$ cat src/rtl/alu_share_arbiter_if.sv
// Bundle of requester, response and ALU-side signals for the shared-ALU arbiter.
// The master side is the environment (requesters, consumer, ALU). The slave side is the arbiter.
interface alu_share_arbiter_if #(
  parameter int WIDTH = 64,
  parameter int CTL_W = 4
);
  logic             req0_valid;
  logic             req0_ready;
  logic [WIDTH-1:0] req0_a;
  logic [WIDTH-1:0] req0_b;
  logic [CTL_W-1:0] req0_ctl;

  logic             req1_valid;
  logic             req1_ready;
  logic [WIDTH-1:0] req1_a;
  logic [WIDTH-1:0] req1_b;
  logic [CTL_W-1:0] req1_ctl;

  logic             resp_valid;
  logic             resp_ready;
  logic             resp_id;
  logic [WIDTH-1:0] resp_result;
  logic             resp_zero;

  logic [WIDTH-1:0] alu_a;
  logic [WIDTH-1:0] alu_b;
  logic [CTL_W-1:0] alu_ctl;
  logic [WIDTH-1:0] alu_result;
  logic             alu_zero;

  modport master (
    output req0_valid, req0_a, req0_b, req0_ctl,
    input  req0_ready,
    output req1_valid, req1_a, req1_b, req1_ctl,
    input  req1_ready,
    input  resp_valid, resp_id, resp_result, resp_zero,
    output resp_ready,
    input  alu_a, alu_b, alu_ctl,
    output alu_result, alu_zero
  );

  modport slave (
    input  req0_valid, req0_a, req0_b, req0_ctl,
    output req0_ready,
    input  req1_valid, req1_a, req1_b, req1_ctl,
    output req1_ready,
    output resp_valid, resp_id, resp_result, resp_zero,
    input  resp_ready,
    output alu_a, alu_b, alu_ctl,
    input  alu_result, alu_zero
  );
endinterface

$ cat src/rtl/alu_share_arbiter.sv
// Round-robin sharing of one combinational ALU between two valid/ready requesters.
// Each operation takes one EXEC cycle, then its result is held in RESP until it is consumed.
module alu_share_arbiter #(
  parameter int WIDTH = 64,
  parameter int CTL_W = 4
) (
  input  logic               clk,
  input  logic               reset_n,
  alu_share_arbiter_if.slave bus,
  output logic               busy
);

  typedef enum logic [1:0] {
    IDLE = 2'd0,
    EXEC = 2'd1,
    RESP = 2'd2
  } state_t;

  state_t           state_reg;
  state_t           state_next;

  logic [1:0]       req_valid;
  logic [1:0]       req_ready;
  logic [WIDTH-1:0] req_a   [2];
  logic [WIDTH-1:0] req_b   [2];
  logic [CTL_W-1:0] req_ctl [2];

  logic             any_req;
  logic             grant_id;
  logic             accept;

  logic             last_id_reg;
  logic [WIDTH-1:0] a_reg;
  logic [WIDTH-1:0] b_reg;
  logic [CTL_W-1:0] ctl_reg;

  logic             resp_valid_reg;
  logic             resp_id_reg;
  logic [WIDTH-1:0] resp_result_reg;
  logic             resp_zero_reg;

  assign req_valid  = {bus.req1_valid, bus.req0_valid};
  assign req_a[0]   = bus.req0_a;
  assign req_a[1]   = bus.req1_a;
  assign req_b[0]   = bus.req0_b;
  assign req_b[1]   = bus.req1_b;
  assign req_ctl[0] = bus.req0_ctl;
  assign req_ctl[1] = bus.req1_ctl;

  assign any_req = |req_valid;

  // With both requesting, the port that did not win last time takes the grant.
  assign grant_id = (req_valid == 2'b11) ? ~last_id_reg : req_valid[1];

  for (genvar gi = 0; gi < 2; gi++) begin : g_ready
    assign req_ready[gi] = accept && (grant_id == 1'(gi));
  end

  assign bus.req0_ready = req_ready[0];
  assign bus.req1_ready = req_ready[1];

  always_comb begin
    state_next = state_reg;
    accept     = 1'b0;
    case (state_reg)
      IDLE: begin
        if (any_req) begin
          accept     = 1'b1;
          state_next = EXEC;
        end
      end
      EXEC: begin
        state_next = RESP;
      end
      RESP: begin
        // Taking the held result frees the slot, so a waiting request is accepted in the same cycle.
        if (bus.resp_ready) begin
          if (any_req) begin
            accept     = 1'b1;
            state_next = EXEC;
          end else begin
            state_next = IDLE;
          end
        end
      end
      default: begin
        state_next = IDLE;
      end
    endcase
  end

  always_ff @(posedge clk or negedge reset_n) begin
    if (!reset_n) begin
      state_reg <= IDLE;
    end else begin
      state_reg <= state_next;
    end
  end

  // last_id_reg doubles as the owner of the operation that is in flight.
  always_ff @(posedge clk or negedge reset_n) begin
    if (!reset_n) begin
      last_id_reg <= 1'b1;
      a_reg       <= '0;
      b_reg       <= '0;
      ctl_reg     <= '0;
    end else if (accept) begin
      last_id_reg <= grant_id;
      a_reg       <= req_a[grant_id];
      b_reg       <= req_b[grant_id];
      ctl_reg     <= req_ctl[grant_id];
    end
  end

  always_ff @(posedge clk or negedge reset_n) begin
    if (!reset_n) begin
      resp_valid_reg  <= 1'b0;
      resp_id_reg     <= 1'b0;
      resp_result_reg <= '0;
      resp_zero_reg   <= 1'b0;
    end else if (state_reg == EXEC) begin
      resp_valid_reg  <= 1'b1;
      resp_id_reg     <= last_id_reg;
      resp_result_reg <= bus.alu_result;
      resp_zero_reg   <= bus.alu_zero;
    end else if ((state_reg == RESP) && bus.resp_ready) begin
      resp_valid_reg  <= 1'b0;
    end
  end

  assign bus.alu_a       = a_reg;
  assign bus.alu_b       = b_reg;
  assign bus.alu_ctl     = ctl_reg;

  assign bus.resp_valid  = resp_valid_reg;
  assign bus.resp_id     = resp_id_reg;
  assign bus.resp_result = resp_result_reg;
  assign bus.resp_zero   = resp_zero_reg;

  assign busy = (state_reg != IDLE);

endmodule
$ cat src/flat_wrapper.sv
// flat-port wrapper written by rule: the top's interface ports become plain ports
module alu_share_arbiter_flat 
#(
  parameter int WIDTH = 64,
  parameter int CTL_W = 4
)
  (clk, reset_n, busy, bus_req0_valid, bus_req0_a, bus_req0_b, bus_req0_ctl, bus_req0_ready, bus_req1_valid, bus_req1_a, bus_req1_b, bus_req1_ctl, bus_req1_ready, bus_resp_valid, bus_resp_id, bus_resp_result, bus_resp_zero, bus_resp_ready, bus_alu_a, bus_alu_b, bus_alu_ctl, bus_alu_result, bus_alu_zero);
  alu_share_arbiter_if #(.WIDTH(WIDTH), .CTL_W(CTL_W)) bus_i ();
  input  logic clk;
  input  logic reset_n;
  output logic busy;
  input wire logic [$bits(bus_i.req0_valid)-1:0] bus_req0_valid;
  input wire logic [$bits(bus_i.req0_a)-1:0] bus_req0_a;
  input wire logic [$bits(bus_i.req0_b)-1:0] bus_req0_b;
  input wire logic [$bits(bus_i.req0_ctl)-1:0] bus_req0_ctl;
  output wire logic [$bits(bus_i.req0_ready)-1:0] bus_req0_ready;
  input wire logic [$bits(bus_i.req1_valid)-1:0] bus_req1_valid;
  input wire logic [$bits(bus_i.req1_a)-1:0] bus_req1_a;
  input wire logic [$bits(bus_i.req1_b)-1:0] bus_req1_b;
  input wire logic [$bits(bus_i.req1_ctl)-1:0] bus_req1_ctl;
  output wire logic [$bits(bus_i.req1_ready)-1:0] bus_req1_ready;
  output wire logic [$bits(bus_i.resp_valid)-1:0] bus_resp_valid;
  output wire logic [$bits(bus_i.resp_id)-1:0] bus_resp_id;
  output wire logic [$bits(bus_i.resp_result)-1:0] bus_resp_result;
  output wire logic [$bits(bus_i.resp_zero)-1:0] bus_resp_zero;
  input wire logic [$bits(bus_i.resp_ready)-1:0] bus_resp_ready;
  output wire logic [$bits(bus_i.alu_a)-1:0] bus_alu_a;
  output wire logic [$bits(bus_i.alu_b)-1:0] bus_alu_b;
  output wire logic [$bits(bus_i.alu_ctl)-1:0] bus_alu_ctl;
  input wire logic [$bits(bus_i.alu_result)-1:0] bus_alu_result;
  input wire logic [$bits(bus_i.alu_zero)-1:0] bus_alu_zero;
  assign bus_i.req0_valid = bus_req0_valid;
  assign bus_i.req0_a = bus_req0_a;
  assign bus_i.req0_b = bus_req0_b;
  assign bus_i.req0_ctl = bus_req0_ctl;
  assign bus_req0_ready = bus_i.req0_ready;
  assign bus_i.req1_valid = bus_req1_valid;
  assign bus_i.req1_a = bus_req1_a;
  assign bus_i.req1_b = bus_req1_b;
  assign bus_i.req1_ctl = bus_req1_ctl;
  assign bus_req1_ready = bus_i.req1_ready;
  assign bus_resp_valid = bus_i.resp_valid;
  assign bus_resp_id = bus_i.resp_id;
  assign bus_resp_result = bus_i.resp_result;
  assign bus_resp_zero = bus_i.resp_zero;
  assign bus_i.resp_ready = bus_resp_ready;
  assign bus_alu_a = bus_i.alu_a;
  assign bus_alu_b = bus_i.alu_b;
  assign bus_alu_ctl = bus_i.alu_ctl;
  assign bus_i.alu_result = bus_alu_result;
  assign bus_i.alu_zero = bus_alu_zero;
  alu_share_arbiter #(.WIDTH(WIDTH), .CTL_W(CTL_W)) u_core (.clk(clk), .reset_n(reset_n), .bus(bus_i), .busy(busy));
endmodule
$ cat config.mk
export PLATFORM = ihp-sg13g2
export DESIGN_NAME = alu_share_arbiter_flat
export DESIGN_NICKNAME = d
export VERILOG_FILES = /design/src/rtl/alu_share_arbiter_if.sv /design/src/rtl/alu_share_arbiter.sv /design/src/flat_wrapper.sv
export SDC_FILE = /design/constraint.sdc
export NUM_CORES = 1
export LEC_CHECK = 0
export ABC_AREA = 1
export BUFFER_PORTS_ARGS = -buffer_cell sg13g2_buf_2
export CORE_MARGIN = 18
export CORE_UTILIZATION = 52
export DETAILED_ROUTE_END_ITERATION = 10
export GPL_ROUTABILITY_DRIVEN = 0
export PLACE_DENSITY = 0.88
export RECOVER_POWER = 25
export SETUP_SLACK_MARGIN = 0.2
export SLEW_MARGIN = 20
export SYNTH_ARGS = -nofsm -noshare
export SYNTH_HDL_FRONTEND = slang
export SYNTH_SLANG_ARGS = --single-unit
$ cat constraint.sdc
create_clock -name clk -period 1.4 [get_ports clk]
set_input_delay 0.07 -clock clk [delete_from_list [all_inputs] [get_ports clk]]
set_output_delay 0.07 -clock clk [all_outputs]
set_load 0.005 [all_outputs]
==> results of run 1 <==
-- layout by cell type, fill, tap and decap left out, drive strengths merged --
master       count
dfrbpq         202
nor3             1
buf            747
inv              7
mux2            65
nand2          666
nor2             4
dlygate4sd3     70
nand3          132
a22oi            1
o21ai            3
-- cell type report --
type	count	area (um2)	area share (%)
Clock buffer	34	1433	5.408
Inverter	7	56.25	0.2122
Multi-Input combinational cell	872	7348	27.72
Sequential cell	202	9896	37.34
Timing Repair Buffer	783	7771	29.32
-- path summary, 6_finish.rpt --
kind / from / slack (ps) / cells after the start / to
worst max-delay path: u_core.last_id_reg$_DFFE_PN1P_ / 200 / 10 / u_core.bus.alu_b[12]$_DFFE_PN0P_
worst min-delay path: bus_alu_result[10] / -0.2 / 2 / u_core.bus.resp_result[10]$_DFFE_PN0P_
worst max register to register: u_core.last_id_reg$_DFFE_PN1P_ / 200 / 10 / u_core.bus.alu_b[12]$_DFFE_PN0P_
worst min register to register: u_core.last_id_reg$_DFFE_PN1P_ / 280 / 1 / u_core.bus.resp_id$_DFFE_PN0P_
max in group asynchronous: reset_n / 380 / 4 / u_core.bus.resp_result[49]$_DFFE_PN0P_
min in group asynchronous: reset_n / 140 / 1 / u_core.bus.alu_b[61]$_DFFE_PN0P_
-- logic make-up (layout without fill, tap and decap cells) --
family,Yosys count,in the layout
AND/OR/NAND/NOR,803,803
flip-flops,202,202
buffers and inverters,89,824
multiplexers,65,65
AO/OA/AOI/OAI,4,4
-- per-layer routing --
metal | track usage [%] | routed length [um]
Metal5 | 0 | 224
Metal4 | 1.765 | 5708
Metal3 | 22.04 | 25370
Metal2 | 41.21 | 32960
-- per-stage QoR --
step           hold WS, ps  instance area [um2]  utilization (%)  setup slack (ps)  power (mW)
2_1_floorplan        143.7                18470                -             541.3       15.97
3_3_place_gp         237.8                23620            67.77             201.8       19.43
3_5_place_dp         233.3                23620            67.77             158.1       19.79
4_1_cts             0.8798                26300            75.46             163.1       25.02
5_1_grt             -6.932                26500            76.05             150.2       26.73
6_report           -0.2416                26500            76.05             203.9       25.83
-- worst max-delay path, cell delays in order (launching register included) --
cell and delay (ps):
dfrbpq_1 180, inv_2 40, nand2_2 50, buf_2 110
buf_2 110, buf_4 130, buf_4 130, nand3_1 130
nand2_1 90, nand2_1 60, nand2_1 50
-- power groups by stage --
| stage | registers, mW | clock network, mW | logic, mW |
|---|---|---|---|
| after floorplan | 12.5 | 0 | 3.50 |
| after global placement | 12.5 | 0 | 6.92 |
| after detailed placement | 12.6 | 0 | 7.17 |
| after CTS | 12.6 | 4.93 | 7.47 |
| after global routing | 12.9 | 5.22 | 8.58 |
| final | 12.8 | 5.05 | 7.99 |
-- timing repair --
item / 4_1_cts / 5_1_grt
hold buffers: 70 / 0
setup endpoints to repair: 45 / 115
pin swaps: 1 / 5
gates cloned: 0 / 0
resized for setup: 13 / 55
setup buffers: 7 / 6
endpoints found under the hold margin: 71 / 0
==> impl_metrics.csv, run 1 <==
group,metric,value,unit
finish,fin_nets,2231,
timing,setup_viol,0,
run_status,status,"complete, but fails checks",
route,drc,0,
timing,report.final.hold_viol_count,1,
run_status,violations,"negative hold slack",
finish,drive_above_1_share,35.04,%
worst_setup_path,critPathRequiredTime,1580,ps
global_route,antenna_found_initial,0,
route,vias,11433,
timing,tightest_slew,318.1,ps
synthesis,muxShareOfSynthArea,6.386,%
clock_network,cts_inserted_buffers,31,
pwr,power.share.sequential,49.5,%
route,drt_iter0_drc,943,
synthesis,synth_top_cells_by_count,"nand2_1, dfrbpq_1, nand3_1",
job,cap_violations,0,
synthesis,synth_flop_cell,"dfrbpq_1",
synthesis,synth-xor-area-share,0,%
pwr,p_clk_share,19.6,%
timing,min_period,1196,ps
global_route,grt_pass1_wl,89060,um
timing,rsz0062_at_grt,"true",
pwr,switching_share,27.27,%
clock_network,root_buffer,"buf_8",
global_route,grt_max_degree,9,
timing,max_slew_margin,87.31,%
route,routed_wl,64260,um
pwr,ir_drop,36120,uV
synthesis,synth-simple-area-share,33.14,%
die,die_x,224.5,um
worst_hold_path,hold_path.class,"in -> reg",
timing,fin_crit_sh,85.43,%
worst_setup_path,arrival,1380,ps
clock_network,tritoncts,"done",
synthesis,avgSynthCellArea,15.88,um2
synthesis,synth_cell_types,17,
finish,n_antenna_cell,0,
finish,fin_cells,1898,
worst_setup_path,crit_path_start_kind,"register",
worst_setup_path,crit_fanout,8,
clock_network,cts_max_path_buffers,3,
synthesis,synth_largest_area_cell,"dfrbpq_1",
route,vias_per_cell,6.024,
worst_setup_path,critPathKind,"reg -> reg",
die,die_area,50380,um2
placed_design,dp.cells,1781,
die,num_rows,49,
timing,drv_fanout,0,
route,ant_nets,0,
pwr,leakage,775.7,nW
finish,fillers,1396,
placed_design,dpl.hpwl,45040,um
finish,area_growth_syn_to_layout,43.53,%
timing,holdWs,-0.2416,ps
timing,slew_violations,0,
placed_design,portBuffers,535,
synthesis,ys.warnings.count,1,
route,drtPass1Iterations,4,
timing,max_freq,836.1,MHz
die,taps,0,
clock_network,htree_levels,2,
clock_network,cts_sinks,202,
synthesis,synth_comb_area_leader,"simple AND/OR/NAND/NOR gates",
global_route,grt_use_total,15.65,%
timing,finalClockSkew,13.67,ps
synthesis,ys_ff_latch,202,
synthesis,yosysSeqAreaShare,53.59,%
timing,setup-tns-final,0,ps
synthesis,synth.area.top_cells,"dfrbpq_1, nand2_1, nand3_1, mux2_1, buf_8",
pwr,intPower,18.78,mW
pwr,p_comb_share,30.9,%
synthesis,syn-instance-count,1163,
die,initial_core_util,52.99,%
clock_network,clk_pin_slew_worst_paths,30,ps
synthesis,synth.most_common_cell,"nand2_1",
global_route,grt.overflow.total,0,
die,die_y,224.5,um
die,core,34850,um2
global_route,grt_pass1_vias,11017,
synthesis,synth.top_cell.area_share,53.59,%
worst_setup_path,end_kind,"register",
pwr,power_density,974.4,nW/um2
synthesis,synthesis.area,18470,um2
synthesis,synth-compound-area-share,0.2061,%
clock_network,insertion_delay,310,ps
synthesis,synth_nets,1497,
die,ios,536,
route,wl_per_cell,33.86,um
pwr,switchingPower,7.043,mW
Power figures use the tool's default switching activity.
==> run 2, diff against run 1 <==
Settings changed: RECOVER_POWER 25 to 100.
==> run 2 against run 1 <==
The run still ends with negative hold slack unresolved. Total power decreased by 2.7%. Clock-buffer cell count unchanged. Sequential power about the same. Sequential cell count unchanged. Core utilization is 1.4 points lower. Sequential share of layout area is 0.69 points higher. Critical path depth unchanged. Non-clock buffer count unchanged. Register-to-register slack got worse by 60 ps.
==> impl_metrics.csv, run 2 (synthesis results as in run 1) <==
group,metric,value,unit
die,num_rows,49,
clock_network,clk_pin_slew_worst_paths,30,ps
worst_setup_path,path_common_cell,"nand2_1",
route,drt_iter0_drc,900,
placed_design,dp.cells,1781,
route,vias_per_cell,6.045,
pwr,p_comb_share,29.2,%
global_route,grt_use_total,15.65,%
timing,drv_fanout,0,
timing,holdWs,-1.111,ps
worst_setup_path,end_kind,"register",
global_route,grt_max_degree,9,
timing,min_period,1252,ps
worst_setup_path,crit_fanout,8,
route,drtPass1Iterations,5,
finish,fin_cells,1898,
timing,setup_viol,0,
die,die_area,50380,um2
finish,drive_above_1_share,22.87,%
pwr,intPower,18.14,mW
clock_network,tritoncts,"done",
finish,n_antenna_cell,0,
worst_hold_path,hold_path.class,"in -> reg",
route,wl_per_cell,33.80,um
route,metal3_length,25490,um
clock_network,cts_max_path_buffers,3,
worst_setup_path,critPathRequiredTime,1570,ps
global_route,use_metal3,22.04,%
pwr,leakage,763.2,nW
finish,area_growth_syn_to_layout,40.92,%
worst_setup_path,critPathSlowestCell,"buf_1",
global_route,antenna_found_initial,0,
worst_hold_path,min_path_cells,2,
die,taps,0,
placed_design,portBuffers,535,
route,drc,0,
die,die_x,224.5,um
run_status,status,"complete, but fails checks",
global_route,grt.overflow.total,0,
pwr,switching_share,27.78,%
worst_setup_path,critPathKind,"reg -> reg",
worst_hold_path,whs_endpoint,"u_core.bus.resp_result[10]$_DFFE_PN0P_",
worst_setup_path,worst-path-buf-inv,4,
clock_network,insertion_delay,300,ps
route,ant_nets,0,
die,die_y,224.5,um
clock_network,htree_levels,2,
timing,rsz0062_at_grt,"true",
worst_setup_path,crit_chain,"inv_1 -> nand2_2 -> nand2_1 -> buf_8 -> buf_2 -> buf_1 -> nand2_1 -> nand2_1 -> nand2_1 -> nand2_1",
worst_setup_path,arrival,1420,ps
timing,fin_crit_sh,89.46,%
timing,report.final.hold_viol_count,1,
worst_hold_path,min_from,"bus_alu_result[10]",
clock_network,cts_inserted_buffers,31,
global_route,grt_pass1_wl,89060,um
clock_network,cts_sinks,202,
route,wl_metal4,5880,um
finish,fillers,1568,
pwr,switchingPower,6.979,mW
route,vias,11474,
worst_setup_path,reg2reg_to,"u_core.bus.alu_a[61]$_DFFE_PN0P_",
worst_setup_path,crit_path_start_kind,"register",
timing,finalClockSkew,9.962,ps
finish,final_common_cell,"nand2_1",
run_status,violations,"negative hold slack",
global_route,busiest_layer,"Metal2",
pwr,power.share.sequential,50.7,%
timing,tightest_slew,307.1,ps
worst_setup_path,r2r-start,"u_core.last_id_reg$_DFFE_PN1P_",
finish,final_cell_mix,"nand2_1, buf_2, buf_1",
timing,max_slew_margin,87.75,%
timing,slew_violations,0,
finish,register_area,9896,um2
timing,setup-tns-final,0,ps
pwr,ir_drop,14600,uV
worst_setup_path,rr_worst_depth,10,
route,routed_wl,64150,um
pwr,power_density,965.4,nW/um2
timing,max_freq,798.5,MHz
pwr,p_clk_share,20.1,%
worst_setup_path,r2r_setup_slack,150,ps
placed_design,dpl.hpwl,45040,um
clock_network,root_buffer,"buf_8",
pwr,p_total,25.12,mW
finish,fin_nets,2231,
worst_setup_path,crit_family,"simple AND/OR/NAND/NOR gates",
die,ios,536,
global_route,use_metal4,1.765,%
global_route,grt_pass1_vias,11017,
finish,multi_input_area,7334,um2
worst_setup_path,slowest_delay,180,ps
global_route,grt_util_metal2,41.21,%
die,initial_core_util,52.99,%
job,cap_violations,0,
route,wl_metal2,32690,um
die,core,34850,um2
==> run 2: cell count changes in the layout (fill, tap and decap cells not counted) <==
cell	change
inv_2	-2
nand2_2	-3
nand2_1	+3
buf_1	+225
inv_1	+2
buf_4	-2
nor2_1	+1
buf_8	-3
nor2_2	-1
buf_2	-220
==> run 2: final cells by class <==
class | instances | share of cell area [%]
inverter | 7 | 0.2022
multi-input combinational | 872 | 28.18
sequential | 202 | 38.03
timing repair buffer | 783 | 28.08
clock buffer | 34 | 5.508
==> run 2: routing by layer <==
| metal | vias to the layer above | share of wire [%] |
|---|---|---|
| Metal1 | 5313 | - |
| Metal2 | 5437 | 51 |
| Metal3 | 702 | 40 |
| Metal4 | 22 | 9.2 |
| Metal5 | - | 0.14 |
==> run 2: metrics by stage <==
| stage | util, % | area (um2) | worst slack (ps) |
|---|---|---|---|
| CTS | 75.46 | 26300 | 163.1 |
| floorplan | - | 18470 | 541.3 |
| detailed placement | 67.77 | 23620 | 158.1 |
| global placement | 67.77 | 23620 | 201.8 |
| global route | 74.67 | 26020 | 91.45 |
| finish | 74.67 | 26020 | 147.6 |
==> run 2: power groups by stage <==
stage	clock [mW]	sequential [mW]	combinational [mW]
detailed placement	0	12.6	7.17
global route	5.22	12.9	7.92
global placement	0	12.5	6.92
floorplan	0	12.5	3.50
CTS	4.93	12.6	7.47
finish	5.05	12.7	7.33
==> run 2: worst max path at each step <==
stage / startpoint / endpoint / slack (ps) / depth (start not counted)
finish: u_core.last_id_reg$_DFFE_PN1P_ / u_core.bus.alu_a[61]$_DFFE_PN0P_ / 150 / 10
global route: u_core.last_id_reg$_DFFE_PN1P_ / u_core.bus.alu_a[61]$_DFFE_PN0P_ / 90 / 10
CTS: u_core.last_id_reg$_DFFE_PN1P_ / bus_req1_ready / 160 / 8
detailed placement: u_core.last_id_reg$_DFFE_PN1P_ / u_core.bus.alu_a[27]$_DFFE_PN0P_ / 160 / 10
global placement: u_core.last_id_reg$_DFFE_PN1P_ / u_core.bus.alu_b[3]$_DFFE_PN0P_ / 200 / 9
floorplan: u_core.last_id_reg$_DFFE_PN1P_ / u_core.bus.alu_a[61]$_DFFE_PN0P_ / 540 / 11
==> run 2: worst register-to-register path, delay by kind of cell, from the launching register on <==
| family | cells | stage delay (ps) |
|---|---|---|
| buffers and inverters | 4 | 460 |
| DFF | 1 | 170 |
| and+or+nand+nor | 6 | 480 |
==> run 2: what timing repair did <==
| action | CTS | global route |
|---|---|---|
| endpoints found under the setup margin | 45 | 115 |
| hold buffers | 70 | 0 |
| hold endpoints to repair | 71 | 0 |
| pin swaps | 1 | 5 |
| setup buffers | 7 | 6 |
| resized for setup | 13 | 55 |
==> run 3, diff against run 2 <==
Settings changed: GPL_TIMING_DRIVEN set to 0, RECOVER_POWER 100 to 25.
==> run 3 against run 2 <==
The run now ends clean. Cell area up 6.3%. Die area stayed put. Register-to-register slack better by 20 ps. Largest power group unchanged.
==> impl_metrics.csv, run 3 (synthesis results as in run 1) <==
group,metric,value,unit
run_status,status,"finished, final reports clean",
clock_network,insertion_delay,310,ps
finish,final_common_cell,"nand2_1",
timing,setup_viol,0,
worst_setup_path,end_kind,"register",
global_route,grt_use_total,17.30,%
timing,report.final.hold_viol_count,0,
timing,rsz0062_at_grt,"true",
global_route,grt.overflow.total,0,
finish,utilization,79.37,%
route,wl_metal4,7815,um
finish,drive_above_1_share,34.67,%
die,ios,536,
global_route,grt_pass1_wl,97290,um
finish,n_antenna_cell,0,
global_route,grt_max_degree,9,
pwr,leakage,725.3,nW
die,core,34850,um2
die,initial_core_util,52.99,%
timing,finalClockSkew,13.22,ps
route,drc,0,
finish,fin_cells,1941,
global_route,antenna_found_initial,0,
die,die_y,224.5,um
clock_network,cts_inserted_buffers,31,
placed_design,place_area,24130,um2
worst_setup_path,crit_fanout,8,
pwr,p_total,26.80,mW
clock_network,tritoncts,"done",
route,wl_metal2,35590,um
clock_network,cts_max_path_buffers,3,
timing,max_slew_margin,86.88,%
clock_network,root_buffer,"buf_8",
route,drtPass1Iterations,5,
clock_network,htree_levels,2,
finish,fin_nets,2274,
worst_setup_path,arrival,1390,ps
worst_setup_path,critPathKind,"reg -> reg",
route,ant_nets,0,
route,routed_wl,72170,um
worst_setup_path,critPathRequiredTime,1560,ps
placed_design,dpl.hpwl,47800,um
die,taps,0,
clock_network,clk_pin_slew_worst_paths,30,ps
pwr,ir_drop,23230,uV
die,num_rows,49,
job,cap_violations,0,
timing,fin_crit_sh,87.84,%
clock_network,cts_sinks,202,
timing,slew_violations,0,
route,metal3_length,28610,um
route,wl_per_cell,37.18,um
finish,final_cell_mix,"nand2_1, buf_2, dfrbpq_1",
die,die_area,50380,um2
global_route,grt_pass1_vias,11487,
placed_design,dp.cells,1810,
route,vias_per_cell,6.297,
finish,fillers,1371,
timing,drv_fanout,0,
route,drt_iter0_drc,1215,
route,vias,12222,
finish,area_growth_syn_to_layout,49.78,%
placed_design,portBuffers,534,
timing,holdWs,15.89,ps
worst_hold_path,hold_path.class,"in -> reg",
worst_setup_path,crit_path_start_kind,"register",
timing,min_period,1230,ps
timing,max_freq,813.2,MHz
die,die_x,224.5,um
finish,postLayoutCellArea,27660,um2
timing,tightest_slew,329.0,ps
pwr,power_density,968.9,nW/um2
==> run 3: cell types whose count changed in the layout (fill, tap and decap cells not counted), sizes merged <==
cell	delta
dlygate4sd3	+7
buf	+36
==> run 3: critical path: stages (launching register included) <==
cell      delay, ps
dfrbpq_2        190
inv_2            30
nand2_2          40
buf_8            80
nand2_2          50
buf_8           100
buf_16           80
buf_16           80
buf_8            80
buf_8            80
nand2_1          50
nand2_2          60
nand2_2          50
nand2_1         110
==> run 3: where the power goes <==
part           total, mW  internal, mW  switching [mW]
clock               5.11          3.25            1.86
combinational       8.87          4.33            4.55
sequential          12.8          11.6            1.20
==> run 3: area by class of cell <==
class	count	area [um2]	area share, %
inverter	7	76.20	0.2755
multi-input combinational	872	7552	27.30
timing repair buffer	744	7441	26.90
buffer	82	1257	4.546
clock buffer	34	1433	5.182
sequential	202	9901	35.80
==> run 3: worst paths after layout <==
| check | slack [ps] | cells past startpoint | from | to |
|---|---|---|---|---|
| min | 20 | 5 | bus_req0_b[43] | u_core.bus.alu_b[43]$_DFFE_PN0P_ |
| max reg2reg | 170 | 13 | u_core.last_id_reg$_DFFE_PN1P_ | u_core.bus.alu_b[18]$_DFFE_PN0P_ |
| max | 170 | 13 | u_core.last_id_reg$_DFFE_PN1P_ | u_core.bus.alu_b[18]$_DFFE_PN0P_ |
| min reg2reg | 290 | 2 | u_core.bus.alu_a[15]$_DFFE_PN0P_ | u_core.bus.alu_a[15]$_DFFE_PN0P_ |
| max in group asynchronous | 310 | 6 | reset_n | u_core.bus.resp_result[5]$_DFFE_PN0P_ |
| min in group asynchronous | 320 | 3 | reset_n | u_core.bus.resp_result[60]$_DFFE_PN0P_ |
==> run 3: per-layer routing <==
layer / track usage, % / up-vias / part of all wire, %
Metal5: 0 / - / 0.22
Metal2: 45.01 / 5890 / 49
Metal1: - / 5402 / -
Metal4: 2.614 / 16 / 11
Metal3: 24.26 / 914 / 40
==> run 3: timing repair <==
item / in CTS / in global routing
endpoints found under the setup margin: 135 / 135
pin swaps: 2 / 8
hold buffers: 75 / 2
resized for setup: 69 / 106
setup buffers: 11 / 9
endpoints found under the hold margin: 76 / 2
==> run 3: through the flow <==
stage / setup slack, ps / TNS [ps]
floorplan: 541.3 / 0
global placement: -1364 / -254730
detailed placement: -431.2 / -25660
CTS: 173.6 / 0
global route: 125.2 / 0
finish: 170.3 / 0
